## src/rtl/adder_fifo_pkg.sv

```systemverilog
// Shared helpers for the N-operand streaming adder: output width and operand extension.
package adder_fifo_pkg;

    localparam int MAX_W = 64;

    function automatic int out_width(input int num_in, input int w);
        return w + $clog2(num_in);
    endfunction

    // Extends the low w bits of x to MAX_W, replicating bit w-1 when signedMode is set.
    function automatic logic [MAX_W-1:0] sext_or_zext(input logic [MAX_W-1:0] x,
                                                      input int w,
                                                      input bit signedMode);
        logic [MAX_W-1:0] mask;
        logic [MAX_W-1:0] sh;
        logic [MAX_W-1:0] r;
        mask = (MAX_W'(1) << w) - MAX_W'(1);
        sh   = x >> (w - 1);
        r    = x & mask;
        if (signedMode && sh[0]) r = r | ~mask;
        return r;
    endfunction

endpackage

```

## src/rtl/adder_sync_fifo.sv

```systemverilog
// Synchronous circular-buffer FIFO with occupancy count; a full FIFO refuses pushes even when popping.
module adder_sync_fifo #(
    parameter  int WIDTH = 8,
    parameter  int DEPTH = 4,
    localparam int AW    = $clog2(DEPTH),
    localparam int CW    = AW + 1
) (
    input  logic             clk_i,
    input  logic             rst_i,
    input  logic [WIDTH-1:0] pushData,
    input  logic             push,
    input  logic             pop,
    output logic [WIDTH-1:0] headData,
    output logic             full,
    output logic             empty,
    output logic [CW-1:0]    count
);

    logic [DEPTH-1:0][WIDTH-1:0] mem;
    logic [AW-1:0]               rdPtr;
    logic [AW-1:0]               wrPtr;
    logic                        doPush;
    logic                        doPop;

    assign full     = (count == CW'(DEPTH));
    assign empty    = (count == '0);
    assign doPush   = push && !full;
    assign doPop    = pop && !empty;
    assign headData = mem[rdPtr];

    // Storage carries no reset; stale words are unreachable once the pointers clear.
    always_ff @(posedge clk_i) begin
        if (doPush) mem[wrPtr] <= pushData;
    end

    always_ff @(posedge clk_i) begin
        if (rst_i) begin
            rdPtr <= '0;
            wrPtr <= '0;
            count <= '0;
        end else begin
            if (doPush) wrPtr <= wrPtr + AW'(1);
            if (doPop)  rdPtr <= rdPtr + AW'(1);
            case ({doPush, doPop})
                2'b10:   count <= count + CW'(1);
                2'b01:   count <= count - CW'(1);
                default: count <= count;
            endcase
        end
    end

endmodule

```

## src/rtl/multi_adder_fifo.sv

```systemverilog
// N-operand streaming adder: per-channel input FIFOs joined in order, summed, and queued for one consumer.
module multi_adder_fifo
    import adder_fifo_pkg::*;
#(
    parameter  int DATA_IN_WIDTH = 8,
    parameter  int NUM_IN        = 2,
    parameter  int IN_DEPTH      = 4,
    parameter  int OUT_DEPTH     = 4,
    parameter  int SIGNED        = 0,
    localparam int OUT_W         = out_width(NUM_IN, DATA_IN_WIDTH),
    localparam int OCW           = $clog2(OUT_DEPTH) + 1
) (
    input  logic                            clk_i,
    input  logic                            rst_i,
    input  logic [NUM_IN*DATA_IN_WIDTH-1:0] in_i,
    input  logic [NUM_IN-1:0]               in_valid_i,
    output logic [NUM_IN-1:0]               in_ready_o,
    output logic [OUT_W-1:0]                out_o,
    output logic                            out_valid_o,
    input  logic                            out_ready_i,
    output logic [OCW-1:0]                  out_count_o
);

    localparam int ICW = $clog2(IN_DEPTH) + 1;

    logic [NUM_IN-1:0][DATA_IN_WIDTH-1:0] inHead;
    logic [NUM_IN-1:0][OUT_W-1:0]         ext;
    logic [NUM_IN-1:0][ICW-1:0]           unusedInCount;
    logic [NUM_IN-1:0]                    inFull;
    logic [NUM_IN-1:0]                    inEmpty;
    logic [OUT_W-1:0]                     sum;
    logic [OUT_W-1:0]                     outHead;
    logic                                 outFull;
    logic                                 outEmpty;
    logic                                 fire;

    for (genvar k = 0; k < NUM_IN; k++) begin : gLane
        adder_sync_fifo #(.WIDTH(DATA_IN_WIDTH), .DEPTH(IN_DEPTH)) uInFifo (
            .clk_i    (clk_i),
            .rst_i    (rst_i),
            .pushData (in_i[k*DATA_IN_WIDTH +: DATA_IN_WIDTH]),
            .push     (in_valid_i[k] && in_ready_o[k]),
            .pop      (fire),
            .headData (inHead[k]),
            .full     (inFull[k]),
            .empty    (inEmpty[k]),
            .count    (unusedInCount[k])
        );

        assign in_ready_o[k] = !inFull[k] && !rst_i;
        assign ext[k] = OUT_W'(sext_or_zext(MAX_W'(inHead[k]), DATA_IN_WIDTH, SIGNED != 0));
    end

    // outFull comes from the registered count, so a same-cycle output pop never enables a fire.
    assign fire = !(|inEmpty) && !outFull;

    always_comb begin
        sum = '0;
        for (int i = 0; i < NUM_IN; i++) sum = sum + ext[i];
    end

    adder_sync_fifo #(.WIDTH(OUT_W), .DEPTH(OUT_DEPTH)) uOutFifo (
        .clk_i    (clk_i),
        .rst_i    (rst_i),
        .pushData (sum),
        .push     (fire),
        .pop      (out_ready_i),
        .headData (outHead),
        .full     (outFull),
        .empty    (outEmpty),
        .count    (out_count_o)
    );

    assign out_valid_o = !outEmpty;
    assign out_o       = outEmpty ? '0 : outHead;

endmodule

```

## config.mk

```make
export PLATFORM = ihp-sg13g2
export DESIGN_NAME = multi_adder_fifo
export DESIGN_NICKNAME = d
export VERILOG_FILES = /design/src/rtl/adder_fifo_pkg.sv /design/src/rtl/adder_sync_fifo.sv /design/src/rtl/multi_adder_fifo.sv
export SDC_FILE = /design/constraint.sdc
export NUM_CORES = 1
export LEC_CHECK = 0
export BUFFER_PORTS_ARGS = -buffer_cell sg13g2_buf_2
export CAP_MARGIN = 0
export CORE_MARGIN = 20
export CORE_UTILIZATION = 60
export CTS_CLUSTER_SIZE = 6
export DETAILED_ROUTE_END_ITERATION = 10
export GPL_TIMING_DRIVEN = 0
export PLACE_DENSITY = 0.9
export SLEW_MARGIN = 20
export SYNTH_ARGS = -nofsm -noshare
export SYNTH_HDL_FRONTEND = slang
export SYNTH_HIERARCHICAL = 1
export SYNTH_SLANG_ARGS = --single-unit
```

## constraint.sdc

```tcl
create_clock -name clk_i -period 1.8 [get_ports clk_i]
set_input_delay 0.36 -clock clk_i [delete_from_list [all_inputs] [get_ports clk_i]]
set_output_delay 0.36 -clock clk_i [all_outputs]
set_load 0.02 [all_outputs]
```

## ihp-sg13g2_excerpts/config.mk

```make
# Excerpt of ihp-sg13g2/config.mk
# A value set with ?= is a default, which the design's own settings replace.
export DONT_USE_CELLS += \
sg13g2_lgcp_1 \
sg13g2_sighold \
sg13g2_slgcp_1 \
sg13g2_dfrbp_2
export CORE_MARGIN ?= 17.5
export PLACE_DENSITY ?= 0.65
export MIN_ROUTING_LAYER    ?= Metal2
export MAX_ROUTING_LAYER    ?= Metal5
```

## ihp-sg13g2_excerpts/tech.lef

```lef
# Excerpt of ihp-sg13g2/lef/sg13g2_tech.lef
LAYER Metal1
  TYPE ROUTING ;
  DIRECTION HORIZONTAL ;
  PITCH 0.42 ;
  WIDTH 0.16 ;
END Metal1
LAYER Metal2
  TYPE ROUTING ;
  DIRECTION VERTICAL ;
  PITCH 0.48 ;
  WIDTH 0.20 ;
END Metal2
LAYER Metal3
  TYPE ROUTING ;
  DIRECTION HORIZONTAL ;
  PITCH 0.42 ;
  WIDTH 0.20 ;
END Metal3
LAYER Metal4
  TYPE ROUTING ;
  DIRECTION VERTICAL ;
  PITCH 0.48 ;
  WIDTH 0.20 ;
END Metal4
LAYER Metal5
  TYPE ROUTING ;
  DIRECTION HORIZONTAL ;
  PITCH 0.42 ;
  WIDTH 0.20 ;
END Metal5
# Excerpt of ihp-sg13g2/lef/sg13g2_stdcell.lef
SITE CoreSite
  CLASS CORE ;
  SIZE 0.48 BY 3.78 ;
END CoreSite
```

## ihp-sg13g2_excerpts/setRC.tcl

```tcl
# Excerpt of ihp-sg13g2/setRC.tcl
# kohm/um and pF/um, for estimates until the routed wires are extracted.
set_layer_rc -layer Metal2 -resistance 2.53519E-03 -capacitance 1.69121E-04
set_layer_rc -layer Metal3 -resistance 1.54329E-03 -capacitance 1.82832E-04
set_layer_rc -layer Metal4 -resistance 6.31424E-04 -capacitance 1.66454E-04
set_layer_rc -layer Metal5 -resistance 6.84051E-04 -capacitance 8.57431E-05
set_wire_rc -signal -resistance 2.07259E-03 -capacitance 1.73072E-04
set_wire_rc -clock -resistance 2.48603E-03 -capacitance 1.44812E-04
```

## ihp-sg13g2_excerpts/cells.lib

```liberty
/* Excerpt of the cell library that the flow read, with its values unchanged. It holds, for a
   selection of cell families, the type with the most total area after synthesis of the first run.
   Some cells of the worst setup path after synthesis of the first run are included. Delay tables
   are given for some arcs of that path. Of an arc's conditions, only those that set its delay on
   the path are kept. Everything else is left out. */
/* ihp-sg13g2/lib/sg13g2_stdcell_typ_1p20V_25C.lib */
library (sg13g2_stdcell_typ_1p20V_25C) {
  delay_model : table_lookup;
  capacitive_load_unit (1,pf);
  leakage_power_unit : "1pW";
  time_unit : "1ns";
  voltage_unit : "1V";
  input_threshold_pct_fall : 50;
  input_threshold_pct_rise : 50;
  nom_temperature : 25;
  nom_voltage : 1.2;
  output_threshold_pct_fall : 50;
  output_threshold_pct_rise : 50;
  slew_lower_threshold_pct_fall : 20;
  slew_lower_threshold_pct_rise : 20;
  slew_upper_threshold_pct_fall : 80;
  slew_upper_threshold_pct_rise : 80;
  operating_conditions (sg13g2_stdcell_typ_1p20V_25C) {
    process : 1;
    temperature : 25;
    voltage : 1.2;
  }
  lu_table_template (TIMING_DELAY_7x7ds1) {
    variable_1 : input_net_transition;
    variable_2 : total_output_net_capacitance;
  }
  cell (sg13g2_a21oi_1) {
    area : 9.072;
    cell_leakage_power : 114.477;
    pin (Y) {
      direction : "output";
      function : "!((A1*A2)+B1)";
    }
    pin (A1) {
      direction : "input";
      capacitance : 0.00301392;
    }
    pin (A2) {
      direction : "input";
      capacitance : 0.00304949;
    }
    pin (B1) {
      direction : "input";
      capacitance : 0.00287829;
    }
  }
  cell (sg13g2_a21oi_2) {
    area : 14.5152;
    pin (Y) {
      direction : "output";
      function : "!((A1*A2)+B1)";
      timing () {
        related_pin : "A2";
        timing_sense : negative_unate;
        timing_type : combinational;
        cell_fall (TIMING_DELAY_7x7ds1) {
          index_1 ("0.0186, 0.0966, 0.174, 0.3294, 0.6408, 1.263, 2.5074");
          index_2 ("0.001, 0.0468, 0.078, 0.1296, 0.216, 0.36, 0.6");
          values ( \
            "0.0407251, 0.137925, 0.202065, 0.307787, 0.48467, 0.778815, 1.269", \
            "0.0687005, 0.175312, 0.239961, 0.345859, 0.522582, 0.817359, 1.30722", \
            "0.0866366, 0.20758, 0.274904, 0.381935, 0.558917, 0.853367, 1.34405", \
            "0.11129, 0.26087, 0.336004, 0.449969, 0.630277, 0.925324, 1.41572", \
            "0.144108, 0.344108, 0.436008, 0.566609, 0.763178, 1.06845, 1.56157", \
            "0.187736, 0.467709, 0.587161, 0.751876, 0.984449, 1.32542, 1.84446", \
            "0.247789, 0.635837, 0.80511, 1.02643, 1.32488, 1.7403, 2.3329" \
          );
        }
      }
    }
    pin (A1) {
      direction : "input";
      capacitance : 0.00581304;
    }
    pin (A2) {
      direction : "input";
      capacitance : 0.00608028;
    }
    pin (B1) {
      direction : "input";
      capacitance : 0.00564011;
    }
  }
  cell (sg13g2_dfrbpq_1) {
    area : 48.9888;
    cell_leakage_power : 510.516;
    pin (Q) {
      direction : "output";
      function : "IQ";
    }
    pin (CLK) {
      direction : "input";
      capacitance : 0.00276968;
    }
    pin (D) {
      direction : "input";
      capacitance : 0.00141962;
    }
    pin (RESET_B) {
      direction : "input";
      capacitance : 0.00508666;
    }
    ff (IQ,IQN) {
      clear : "RESET_B'";
      clocked_on : "CLK";
      next_state : "D";
    }
  }
  cell (sg13g2_mux2_1) {
    area : 18.144;
    cell_leakage_power : 246.339;
    pin (X) {
      direction : "output";
      function : "(!S*A0)+(S*A1)";
    }
    pin (A0) {
      direction : "input";
      capacitance : 0.00278055;
    }
    pin (A1) {
      direction : "input";
      capacitance : 0.00288461;
    }
    pin (S) {
      direction : "input";
      capacitance : 0.00505031;
    }
  }
  cell (sg13g2_mux4_1) {
    area : 38.1024;
    pin (X) {
      direction : "output";
      function : "(A0*(!S0*!S1))+(A1*(S0*!S1))+(A2*(!S0*S1))+(A3*(S0*S1))";
      timing () {
        related_pin : "S0";
        timing_sense : negative_unate;
        timing_type : combinational;
        when : "(A2 * !A3 * S1)";
        cell_fall (TIMING_DELAY_7x7ds1) {
          index_1 ("0.0186, 0.0966, 0.174, 0.3294, 0.6408, 1.263, 2.5074");
          index_2 ("0.001, 0.0234, 0.039, 0.0648, 0.108, 0.18, 0.3");
          values ( \
            "0.194835, 0.275779, 0.316005, 0.376246, 0.473544, 0.633285, 0.898353", \
            "0.234428, 0.315231, 0.355565, 0.416041, 0.513167, 0.672991, 0.938279", \
            "0.259685, 0.3404, 0.380296, 0.440952, 0.538142, 0.697789, 0.963171", \
            "0.296848, 0.377372, 0.417106, 0.477745, 0.574825, 0.734406, 0.999884", \
            "0.352369, 0.433161, 0.472763, 0.533236, 0.630368, 0.789764, 1.05485", \
            "0.432988, 0.514317, 0.554269, 0.61458, 0.711835, 0.871289, 1.13639", \
            "0.545097, 0.628162, 0.66899, 0.729649, 0.827378, 0.987331, 1.25271" \
          );
        }
      }
    }
    pin (A0) {
      direction : "input";
      capacitance : 0.0027824;
    }
    pin (A1) {
      direction : "input";
      capacitance : 0.00275974;
    }
    pin (A2) {
      direction : "input";
      capacitance : 0.00278105;
    }
    pin (A3) {
      direction : "input";
      capacitance : 0.00284281;
    }
    pin (S0) {
      direction : "input";
      capacitance : 0.00824878;
    }
    pin (S1) {
      direction : "input";
      capacitance : 0.00501805;
    }
  }
  cell (sg13g2_nor2_1) {
    area : 7.2576;
    cell_leakage_power : 82.9235;
    pin (Y) {
      direction : "output";
      function : "!(A+B)";
    }
    pin (A) {
      direction : "input";
      capacitance : 0.00304068;
    }
    pin (B) {
      direction : "input";
      capacitance : 0.00291906;
    }
  }
  cell (sg13g2_nor3_2) {
    area : 16.3296;
    pin (Y) {
      direction : "output";
      function : "!(A+B+C)";
      timing () {
        related_pin : "B";
        timing_sense : negative_unate;
        timing_type : combinational;
        cell_fall (TIMING_DELAY_7x7ds1) {
          index_1 ("0.0186, 0.0966, 0.174, 0.3294, 0.6408, 1.263, 2.5074");
          index_2 ("0.001, 0.0468, 0.078, 0.1296, 0.216, 0.36, 0.6");
          values ( \
            "0.0259962, 0.0790378, 0.113762, 0.17102, 0.266748, 0.426286, 0.691721", \
            "0.0530125, 0.125909, 0.163097, 0.221231, 0.31699, 0.476251, 0.741871", \
            "0.0680966, 0.161696, 0.204908, 0.267986, 0.366034, 0.525532, 0.790942", \
            "0.0881933, 0.215769, 0.270692, 0.346734, 0.456017, 0.622074, 0.888127", \
            "0.114491, 0.29494, 0.369911, 0.469664, 0.605966, 0.797728, 1.08146", \
            "0.145572, 0.404709, 0.511301, 0.648765, 0.833928, 1.07817, 1.41653", \
            "0.178473, 0.542892, 0.699736, 0.90064, 1.15677, 1.49532, 1.93762" \
          );
        }
      }
    }
    pin (A) {
      direction : "input";
      capacitance : 0.00575969;
    }
    pin (B) {
      direction : "input";
      capacitance : 0.0057518;
    }
    pin (C) {
      direction : "input";
      capacitance : 0.00557185;
    }
  }
  cell (sg13g2_xnor2_1) {
    area : 14.5152;
    cell_leakage_power : 194.767;
    pin (Y) {
      direction : "output";
      function : "!(A^B)";
    }
    pin (A) {
      direction : "input";
      capacitance : 0.00562179;
    }
    pin (B) {
      direction : "input";
      capacitance : 0.00508831;
    }
  }
}
```

# Cells and area after synthesis of the first run, for the excerpt's cell types
# synth_cell_usage
cell_type,count,area_um2
dfrbpq_1,121,5927.6
mux2_1,103,1868.8
mux4_1,25,952.6
xnor2_1,17,246.8
nor2_1,24,174.2
a21oi_1,15,136.1
nor3_2,6,98.0
a21oi_2,1,14.5
other types (29),162,1734.5
all cells,474,11153.0

# Cell delays on the worst setup path before layout of the first run
# Ideal clock, no wire load.
# synth_path_start
path_kind,register -> register
launch_clock_arrival_ns,0.0000
# synth_path_arcs
cell_type,arc,edge_in_out,input_transition_ns,output_load_pF,cell_delay_ns
dfrbpq_1,CLK -> Q,rise -> rise,0.0000,0.0027,0.1522
buf_2,A -> X,rise -> rise,0.0235,0.0874,0.1855
mux4_1,S0 -> X,rise -> fall,0.1861,0.0109,0.2984
a22oi_1,A2 -> Y,fall -> rise,0.0645,0.0088,0.1251
nor3_2,B -> Y,rise -> fall,0.1172,0.0096,0.0718
o21ai_1,A1 -> Y,fall -> rise,0.0456,0.0150,0.1757
and2_2,B -> X,rise -> rise,0.1825,0.0123,0.1664
a21oi_2,A2 -> Y,rise -> fall,0.0490,0.0056,0.0617
xnor2_1,A -> Y,fall -> fall,0.0609,0.0113,0.1349
mux2_1,A0 -> X,fall -> fall,0.0873,0.0014,0.1265
# synth_capture
arrival_ns,1.4982
t_required_ns,1.6778
path_slack_ns,0.1796

==> results of run 1 <==
==> metrics by stage <==
step	setup TNS (ps)	setup WS (ps)
global placement	-901.0	-81.08
detailed placement	-19230	-400.6
floorplan	0	179.6
CTS	0	2.073
global route	-900.2	-73.35
finish	0	5.466
==> how the worst max path moves through the flow <==
stage	slack [ps]	endpoint	startpoint
final	5	uOutFifo/mem[14]	gLane[1].uInFifo/rdPtr[1]
after global routing	-70	uOutFifo/mem[14]	gLane[1].uInFifo/rdPtr[1]
after CTS	2	uOutFifo/mem[8]	gLane[0].uInFifo/rdPtr[0]
after detailed placement	-400	uOutFifo/mem[33]	gLane[0].uInFifo/rdPtr[0]
after global placement	-80	uOutFifo/mem[33]	gLane[0].uInFifo/rdPtr[0]
after floorplan	180	uOutFifo/mem[33]	gLane[1].uInFifo/rdPtr[0]
==> cell usage in the layout (no fill, tap or decap), types with 2 or more instances in the layout <==
cell type / synthesis / layout
dfrbpq_2: 0 / 2
nand2b_1: 8 / 7
nor2b_1: 19 / 16
xnor2_1: 17 / 17
and3_1: 3 / 3
o21ai_1: 14 / 14
and2_1: 8 / 8
buf_4: 5 / 42
buf_16: 2 / 3
buf_2: 4 / 48
nor2_2: 2 / 2
nor2b_2: 0 / 3
tiehi: 3 / 121
nor2_1: 24 / 24
dfrbpq_1: 121 / 119
nor4_1: 6 / 6
inv_1: 9 / 16
nand3b_1: 6 / 6
nor3_1: 11 / 8
a21oi_2: 1 / 3
or2_1: 5 / 5
buf_8: 4 / 31
nand2b_2: 2 / 3
a21oi_1: 15 / 13
buf_1: 7 / 37
mux4_1: 25 / 25
mux2_1: 103 / 103
xor2_1: 10 / 10
and4_1: 3 / 3
a22oi_1: 3 / 3
nand2_1: 8 / 7
nor3_2: 6 / 9
nand3_1: 11 / 11
or3_2: 2 / 2
a221oi_1: 3 / 3
==> routing by layer <==
metal	track usage [%]	wire length (um)	part of all wire, %
Metal2	25.53	12480	55
Metal3	12.65	8335	37
Metal4	1.213	1815	8.0
Metal5	0	11	0.049
==> cell families after synthesis <==
kind of cell / share of synthesized area [%]
mux: 25.30
simple gates: 11.03
flops: 53.15
compound gates: 3.285
buf+inv: 3.530
xor+xnor: 3.514
other cells: 0.1952
==> flip-flops by register name, summed over array words and instances, names as in the netlist <==
| name | flops |
|---|---|
| uOutFifo/rdPtr | 2 |
| gLane.uInFifo/mem | 64 |
| gLane.uInFifo/rdPtr | 4 |
| uOutFifo/wrPtr | 2 |
| uOutFifo/count | 3 |
| uOutFifo/mem | 36 |
| gLane.uInFifo/count | 6 |
| gLane.uInFifo/wrPtr | 4 |
==> layout make-up <==
class,count,area share [%]
plain buffers,21,2.642
clock buffers,49,6.143
clock inverters,7,0.2733
inverters,9,0.3514
multi-input cells,319,34.88
flip-flops and latches,121,42.55
tie cells,121,6.300
repair buffers,91,6.859
==> power groups by stage <==
| stage | clock [W] | combinational (W) | sequential [W] |
|---|---|---|---|
| floorplan | 0 | 0.000678 | 0.00422 |
| global placement | 0 | 0.000799 | 0.00425 |
| detailed placement | 0 | 0.000846 | 0.00428 |
| CTS | 0.00216 | 0.000922 | 0.00425 |
| global route | 0.00231 | 0.00106 | 0.00427 |
| finish | 0.00217 | 0.000983 | 0.00425 |
==> repair_timing <==
item                       CTS  global route
pin swaps                    8            17
setup endpoints to repair   62            79
cloned                       0             0
setup buffers               24            13
resized for setup           27            23
==> worst reg2reg max path: stages (launching register included) <==
cell and delay, ps:
dfrbpq_1 180, buf_1 130, buf_8 130, mux4_1 200, a22oi_1 150, nor3_2 80, o21ai_1 210, a21oi_1 120
o21ai_1 140, xnor2_1 120, buf_2 120, mux2_1 100
==> results.md, run 1 <==
- First-pass GRT wire length: 32660 um
- Crit path top cell by count: o21ai_1
- Final net count: 754
- Failing checks: fanout limit
- Detailed Place HPWL: 14210 um
- Crit path kind: reg2reg
- Tmin final: 1795 ps
- Drt total wl: between 20000 and 25000 um
- Final Cycle Share: 99.70%
- TritonCTS sink count: approximately 120
- P&R area growth vs syn: 24.99%
- Clock root buffer: buf_4
- FF-to-FF path depth: 11
- CTS Buffer Depth: 3
- Slowest stage cell, crit path: o21ai_1
- Register bit total from synthesis: 121
- Critical path fanouts, max: 8
- Largest area contributor in the netlist: dfrbpq_1
- Final core occ: 77.57%
- Sequential fraction of the synthesis area: 53.15%
- Power after layout: 0.007411 W
- Largest cells by area after synthesis: dfrbpq_1, mux2_1, mux4_1
- Hold Crit Start: rst_i
- Initial antenna violation count: 0
- Cell area after layout: 13940 um2
- WL per Instance: between 30 and 40 um
- Peak VDD IR: 3.792 mV
- Clock Latency Late Sink: roughly 440 ps
- Vias per cell: 6.220
- Reg clk slew, reported paths: roughly 40 ps
- Vias in the first global route: 4651
- Sequential share of power: 57.4%
- Synthesized area per cell: between 20 and 25 um2
- Worst R2R End: uOutFifo/mem[14]
- Most frequent cell after synthesis: dfrbpq_1
- Crit-path cells: buf_1, buf_8, mux4_1, a22oi_1, nor3_2, o21ai_1, a21oi_1, o21ai_1, xnor2_1, buf_2, mux2_1
- Die area: a little over 30000 um2
- Setup violators final: 0
- Crit path depth: 11
- Cell Pwr Density: 531.6 nW/um2
- RePlAce Congestion: ~0.49
- Crit end category: flip-flop
- TritonRoute pass-1 iters: 5
- Clock Skew: 13.73 ps
- Worst hold endpoint: uOutFifo/wrPtr[1]
- Unrepaired setup endpoints after global routing: true
- Syn Std Cell Area: between 10000 and 15000 um2
- N_diodes: 0
- Fin. Hold Viols: 0
- Critical Path Start Type: flip-flop
- Post-CTS Hold Buffers: 0
- Core area: around 18000 um2
- Dpl cells: 650
- Combinational fraction of design power: 13.3%
- Row Count: 35
- Synthesized instance count: 474
- Status: finished, violations left
- Port Buffers: 34
- Total gr overflow: 0
- Cell Count, Final, Fillers Out: 738
- P_leak: 370.9 nW
- Post-DP Area: 12490 um2
- Die H: 176.3 um
- Well Taps: 0
- Power Internal: 0.005933 W
- # IOs: 36
- CP Buf/Inv Count: 3
- TritonCTS Buffers: approximately 50
- Register area: 5931 um2
- Sw Ratio: 19.93%
- Fmax: 0.5572 GHz
- Net Sw Power: 0.001477 W
- Clk pwr share: 29.3%
- Initial DRC count: 253
- Max-fanout violation count: 1
- Share of cells above drive strength 1: between 20% and 30%
- R2r startpoint: gLane[1].uInFifo/rdPtr[1]
- Residual DRC count: 0
- CP Data Arrival Time: about 2100 ps
- Setup slack, reg-to-reg: roughly 5.5 ps
- Worst Path Required: approximately 2100 ps
- Synth top cells by count: dfrbpq_1, mux2_1, mux4_1, nor2_1, nor2b_1
- Fin. max-slew vios: 0
- Worst rel slew slack: roughly 90%
- Yosys cell types: 37
- Htree depth: 5
- Post-synth top area share: 53.15%
- Vias: 4590
- Top FF cell, synth: dfrbpq_1
- Max cap viols: 0
- Largest stage delay, worst path: 210 ps
- CTS tree: built
- GRT Total Usage: 9.418%
- Multi-input logic area: about 4900 um2
- Worst Hold Class: in2reg
- Yosys warns: 6
- Die width: 176.3 um
- Hold WS: 86.95 ps
- Tightest Pin Transition: around 240 ps
- Antenna Nets Post-Route: 0
- Starting Density: a little over 60%
- # fillers: 618
- CP delay by family, top: compound AO/OA/AOI/OAI gates
- Hold Path Depth: 2
- Largest net degree at the start of global routing: 17
Note: power is estimated with default switching activity, not from simulation.
==> inputs of run 2 (changes only) <==
CORE_MARGIN = unset   (was 20)
==> results.md, run 2 (same netlist as run 1, synthesis figures left out) <==
- N_diodes: 0 (unchanged)
- Metal3 WL: 8564 um (+2.7%)
- CP Data Arrival Time: 2190 ps (+80 ps)
- Top flop regs: gLane.uInFifo/mem x64, uOutFifo/mem x36, gLane.uInFifo/count x6
- WL per Instance: 30.77 um (+0.30%)
- Failing checks: fanout limit, setup timing
- Crit path kind: reg2reg
- Reg clk slew, reported paths: 40 ps (about the same)
- P_leak: 361.1 nW (-2.6%)
- Worst Path Required: 2110 ps (about the same)
- Commonest cells after routing, fill and taps aside: tiehi, dfrbpq_1, mux2_1
- Register area: 5931 um2 (unchanged)
- Top Metal Used: Metal5
- Combinational fraction of design power: 14.1% (+0.8 points)
- Fmax: 0.5320 GHz (-4.5%)
- Clock Latency Late Sink: 440 ps (about the same)
- Total gr overflow: 0 (unchanged)
- Hold Path Depth: 2 (unchanged)
- Clk pwr share: 29.0% (-0.3 points)
- Hold WS: 95.64 ps (+8.691 ps)
- Die width: 171.3 um (-2.8%)
- Unrepaired setup endpoints after global routing: true
- R2r startpoint: gLane[0].uInFifo/rdPtr[1]
- Port Buffers: 34 (unchanged)
- Crit-path cells: buf_1, buf_8, mux4_1, buf_2, nor2_2, nor3_2, o21ai_1, a21oi_1, o21ai_1, xnor2_1, mux2_1
- Residual DRC count: 0 (unchanged)
- Multi-input logic area: 4897 um2 (+0.71%)
- Vias per cell: 6.297 (+1.2%)
- Setup Slack @ Placement: -411.8 ps (-11.22 ps)
- Crit end category: flip-flop
- Crit path depth: 11 (unchanged)
- CTS Buffer Depth: 3 (unchanged)
- Vias in the first global route: 4657 (+0.13%)
- Max cap viols: 0 (unchanged)
- TritonRoute pass-1 iters: 4 (-1)
- Peak VDD IR: 8.839 mV (+130%)
- Die H: 171.3 um (-2.8%)
- Cell Pwr Density: 527.5 nW/um2 (-0.76%)
- Worst Hold Class: in2reg
- Sequential share of power: 56.9% (-0.5 points)
- First-pass GRT wire length: 32220 um (-1.3%)
- Setup violators final: 16 (+16)
- Initial antenna violation count: 0 (unchanged)
- TritonCTS Buffers: 49 (unchanged)
- # IOs: 36 (unchanged)
- Status: finished, violations left
- Worst R2R End: uOutFifo/mem[23]
- Crit path top cell by count: o21ai_1
- RePlAce Congestion: 0.5017 (+3.2%)
- CP Buf/Inv Count: 3 (unchanged)
- Fin. Hold Viols: 0 (unchanged)
- Row Count: 35 (unchanged)
- CP delay by family, top: compound AO/OA/AOI/OAI gates
- Clock Skew: 12.72 ps (-1.007 ps)
- Tmin final: 1880 ps (+85.15 ps)
- Critical path fanouts, max: 8 (unchanged)
- P&R area growth vs syn: 26.99%
- Clock root buffer: buf_4
- Critical Path Start Type: flip-flop
- TritonCTS sink count: 121 (unchanged)
- Final Cycle Share: 104.4% (+4.7 points)
- Htree depth: 5 (unchanged)
- Die area: 29360 um2 (-5.6%)
- Setup slack, reg-to-reg: -80 ps (-90 ps)
- Wire length on Metal2: 12990 um (+4.1%)
- Well Taps: 0 (unchanged)
- Worst hold endpoint: uOutFifo/wrPtr[1]
- Net Sw Power: 0.001518 W (+2.7%)
- Worst rel slew slack: 88.92% (-1.4 points)
- # fillers: 617 (-0.16%)
- Vias: 4754 (+3.6%)
- Final net count: 771 (+2.3%)
- Worst setup margin: -79.69 ps (-85.15 ps)
- Core area: 17970 um2 (unchanged)
- Largest stage delay, worst path: 250 ps (+40 ps)
- Power Internal: 0.005954 W (+0.35%)
- Starting Density: 62.06% (unchanged)
- Detailed Place HPWL: 13810 um (-2.8%)
- Sw Ratio: 20.31% (+0.38 points)
- Tightest Pin Transition: 277.9 ps (+34.08 ps)
- GRT Total Usage: 9.867% (+0.45 points)
- Routed wl Metal4: 1637 um (-9.8%)
- Share of cells above drive strength 1: 20.93% (+0.60 points)
- Largest Register: gLane.uInFifo/mem
- Hold Crit Start: rst_i
- CTS tree: built
- Max-fanout violation count: 1 (unchanged)
- Antenna Nets Post-Route: 0 (unchanged)
- Largest net degree at the start of global routing: 17 (unchanged)
- Number of flip-flops under the largest register name: 64 (unchanged)
- FF-to-FF path depth: 11 (unchanged)
- Initial DRC count: 355 (+40%)
- Drt total wl: 23230 um (+2.6%)
- Slowest stage cell, crit path: o21ai_1
- Fin. max-slew vios: 0 (unchanged)
- Most common cell after layout, fill and taps aside: tiehi
[run 2: what timing repair did]
action                                  CTS  global route
pin swaps                                 6            25
hold buffers                              0             0
endpoints found under the setup margin   49            88
setup buffers                            24            30
gates resized for setup                  32            26
[run 2: worst max path at each step]
| stage | slack, ps | start | to |
|---|---|---|---|
| 2_1_floorplan | 180 | gLane[1].uInFifo/rdPtr[0] | uOutFifo/mem[33] |
| 3_3_place_gp | -90 | gLane[0].uInFifo/rdPtr[0] | uOutFifo/mem[33] |
| 3_5_place_dp | -410 | gLane[0].uInFifo/rdPtr[0] | uOutFifo/mem[33] |
| 4_1_cts | -3 | gLane[0].uInFifo/rdPtr[0] | uOutFifo/mem[17] |
| 5_1_grt | -200 | gLane[0].uInFifo/rdPtr[1] | uOutFifo/mem[23] |
| 6_report | -80 | gLane[0].uInFifo/rdPtr[1] | uOutFifo/mem[23] |
[run 2: cell type report]
| class | count | area share (%) |
|---|---|---|
| flip-flops and latches | 121 | 41.88 |
| multi-input cells | 319 | 34.58 |
| repair buffers | 109 | 8.148 |
| tie cells | 121 | 6.200 |
| clock buffers | 49 | 6.047 |
| plain buffers | 20 | 2.537 |
| inverters | 9 | 0.3459 |
| clock inverters | 7 | 0.2690 |
[run 2: layer usage]
| metal | vias to the layer above | global-route usage [%] |
|---|---|---|
| Metal1 | 2281 | - |
| Metal2 | 2249 | 26.55 |
| Metal3 | 220 | 13.60 |
| Metal4 | 4 | 0.8385 |
| Metal5 | - | 0 |
[run 2: power groups by stage]
| stage | clock network, W | registers [W] | logic [W] |
|---|---|---|---|
| 4_1_cts | 0.00214 | 0.00423 | 0.000900 |
| 2_1_floorplan | 0 | 0.00422 | 0.000678 |
| 3_3_place_gp | 0 | 0.00425 | 0.000798 |
| 6_report | 0.00217 | 0.00425 | 0.00105 |
| 5_1_grt | 0.00232 | 0.00427 | 0.00113 |
| 3_5_place_dp | 0 | 0.00427 | 0.000845 |
[run 2: stage by stage]
| stage | setup TNS [ps] | total power, W | cells | utilization, % | instance area (um2) |
|---|---|---|---|---|---|
| after floorplan | 0 | 0.004895 | 592 | - | 12010 |
| final | -521.3 | 0.007472 | 755 | 78.81 | 14160 |
| after global routing | -2560 | 0.007724 | 755 | 78.81 | 14160 |
| after CTS | -2.767 | 0.007276 | 730 | 76.54 | 13760 |
| after global placement | -1017 | 0.005044 | 626 | 68.54 | 12320 |
| after detailed placement | -17850 | 0.005114 | 650 | 69.51 | 12490 |
==> inputs of run 3 (changes only) <==
==> constraint.sdc (replaced) <==
create_clock -name clk_i -period 1.8 [get_ports clk_i]
set_input_delay 0.36 -clock clk_i [delete_from_list [all_inputs] [get_ports clk_i]]
set_output_delay 0.36 -clock clk_i [all_outputs]
set_load 0.005 [all_outputs]
==> results.md, run 3 (same netlist as run 1, synthesis figures left out) <==
- Total gr overflow: 0 (unchanged)
- Row Count: 35 (unchanged)
- Status: finished, violations left
- Peak VDD IR: 5.481 mV (-38%)
- Worst Path Required: 2110 ps (about the same)
- Largest Register: gLane.uInFifo/mem
- Critical Path Start Type: flip-flop
- Metal4 Use GR: 0.7143% (-0.12 points)
- Top flop regs: gLane.uInFifo/mem x64, uOutFifo/mem x36, gLane.uInFifo/count x6
- Vias in the first global route: 4643 (-0.30%)
- Clock Skew: 7.922 ps (-4.801 ps)
- Critical path fanouts, max: 8 (unchanged)
- Initial DRC count: 361 (+1.7%)
- First-pass GRT wire length: 32150 um (-0.22%)
- Reg clk slew, reported paths: 40 ps (about the same)
- N_diodes: 0 (unchanged)
- Fin. max-slew vios: 0 (unchanged)
- # IOs: 36 (unchanged)
- Setup violators final: 13 (-3)
- RePlAce Congestion: 0.5017 (unchanged)
- Failing checks: fanout limit, setup timing
- Vias: 4654 (-2.1%)
- Unrepaired setup endpoints after global routing: true
- Htree depth: 5 (unchanged)
- Final core occ: 78.41% (-0.39 points)
- Final Cycle Share: 104.2% (-0.23 points)
- Core area: 17970 um2 (unchanged)
- Cell Pwr Density: 527.3 nW/um2 (about the same)
- Metal2 Track Usage GR: 26.57% (about the same)
- Antenna Nets Post-Route: 0 (unchanged)
- WL per Instance: 29.99 um (-2.5%)
- Setup_tns: -649.6 ps (-128.4 ps)
- Final net count: 767 (-0.52%)
- TritonRoute pass-1 iters: 4 (unchanged)
- Port Buffers: 34 (unchanged)
- Tmin final: 1875 ps (-4.197 ps)
- CP Data Arrival Time: 2180 ps (about the same)
- GR peak layer: Metal2
- CTS tree: built
- Worst rel slew slack: 88.86% (about the same)
- Fmax: 0.5332 GHz (+0.22%)
- Crit path kind: reg2reg
- Initial antenna violation count: 0 (unchanged)
- Crit end category: flip-flop
- Drt total wl: 22520 um (-3.1%)
- Power after layout: 0.007431 W (-0.54%)
- Fin. Hold Viols: 0 (unchanged)
- Clock Latency Late Sink: 430 ps (about the same)
- CP Buf/Inv Count: 4 (+1)
- Die width: 171.3 um (unchanged)
- Commonest cells after routing, fill and taps aside: tiehi, dfrbpq_1, mux2_1
- Share of cells above drive strength 1: 20.77% (-0.15 points)
- Dpl cells: 650 (unchanged)
- CP delay by family, top: buffers and inverters
- Crit path top cell by count: buf_2
- Hold WS: 103.3 ps (+7.616 ps)
- TritonCTS Buffers: 49 (unchanged)
- Max cap viols: 0 (unchanged)
- Well Taps: 0 (unchanged)
- Residual DRC count: 0 (unchanged)
- Crit-path cells: buf_1, buf_8, mux4_1, buf_2, nor2_2, nor3_2, o21ai_1, and2_2, a21oi_2, xnor2_1, buf_2, mux2_1
- Most common cell after layout, fill and taps aside: tiehi
- Max-fanout violation count: 1 (unchanged)
- Worst Hold Class: in2reg
- Tightest Pin Transition: 279.4 ps (+1.524 ps)
- Cell Count, Final, Fillers Out: 751 (-0.53%)
- Worst setup margin: -75.49 ps (+4.197 ps)
- P&R area growth vs syn: 26.35%
- Largest net degree at the start of global routing: 17 (unchanged)
- Die area: 29360 um2 (unchanged)
- Slowest stage cell, crit path: o21ai_1
- Routing usage on Metal3: 13.54% (-0.060 points)
- GRT Total Usage: 9.826% (-0.041 points)
- Clock root buffer: buf_4
- Vias per cell: 6.197 (-1.6%)
- P_leak: 361.5 nW (+0.10%)
- Starting Density: 62.06% (unchanged)
- CTS Buffer Depth: 3 (unchanged)
- TritonCTS sink count: 121 (unchanged)
- Die H: 171.3 um (unchanged)
- Largest stage delay, worst path: 240 ps (about the same)
- Number of flip-flops under the largest register name: 64 (unchanged)
- Detailed Place HPWL: 13810 um (unchanged)
==> run 3: worst reg2reg max path: stages (launching register included) <==
cell      delay [ps]
dfrbpq_1         200
buf_1            130
buf_8            130
mux4_1           180
buf_2            110
nor2_2            70
nor3_2            70
o21ai_1          240
and2_2           200
a21oi_2           70
xnor2_1          120
buf_2            120
mux2_1           120
==> run 3: cell type report <==
| type | instances | area, um2 |
|---|---|---|
| sequential | 121 | 5929 |
| multi-input combinational | 319 | 4888 |
| fill | 628 | 3879 |
| timing repair buffer | 105 | 1094 |
| tie | 121 | 878.2 |
| clock buffer | 49 | 856.4 |
| buffer | 20 | 359.3 |
| inverter | 9 | 48.99 |
| clock inverter | 7 | 38.10 |
==> run 3: timing repair <==
| item | CTS | global route |
|---|---|---|
| hold buffers | 0 | 0 |
| pin swaps | 6 | 22 |
| endpoints found under the setup margin | 49 | 88 |
| setup buffers | 24 | 26 |
| gates resized for setup | 30 | 22 |
==> run 3: worst paths after layout <==
| path | start | end | slack (ps) | cells after the start |
|---|---|---|---|---|
| setup / recovery | gLane[0].uInFifo/rdPtr[1] | uOutFifo/mem[24] | -80 | 12 |
| hold / removal | rst_i | uOutFifo/wrPtr[1] | 100 | 2 |
| setup reg to reg | gLane[0].uInFifo/rdPtr[1] | uOutFifo/mem[24] | -80 | 12 |
| hold reg to reg | uOutFifo/mem[10] | uOutFifo/mem[10] | 320 | 1 |
==> run 3: layer usage <==
metal / vias to the layer above / wire length (um) / share of wire, %
Metal1: 2265 / - / -
Metal2: 2183 / 12660 / 56
Metal3: 196 / 8242 / 37
Metal4: 10 / 1576 / 7.0
Metal5: - / 42 / 0.19
==> run 3: where the power goes <==
part	switching [W]	internal, W	total, W
logic	0.000522	0.000512	0.00103
clock network	0.000820	0.00133	0.00215
registers	0.000142	0.00410	0.00425
total	0.00148	0.00595	0.00743
==> run 3: through the flow <==
| step | worst slack [ps] | instance area, um2 |
|---|---|---|
| after global placement | -89.05 | 12320 |
| after floorplan | 179.6 | 12010 |
| after detailed placement | -411.8 | 12490 |
| final | -75.49 | 14090 |
| after CTS | -2.767 | 13750 |
| after global routing | -148.6 | 14090 |
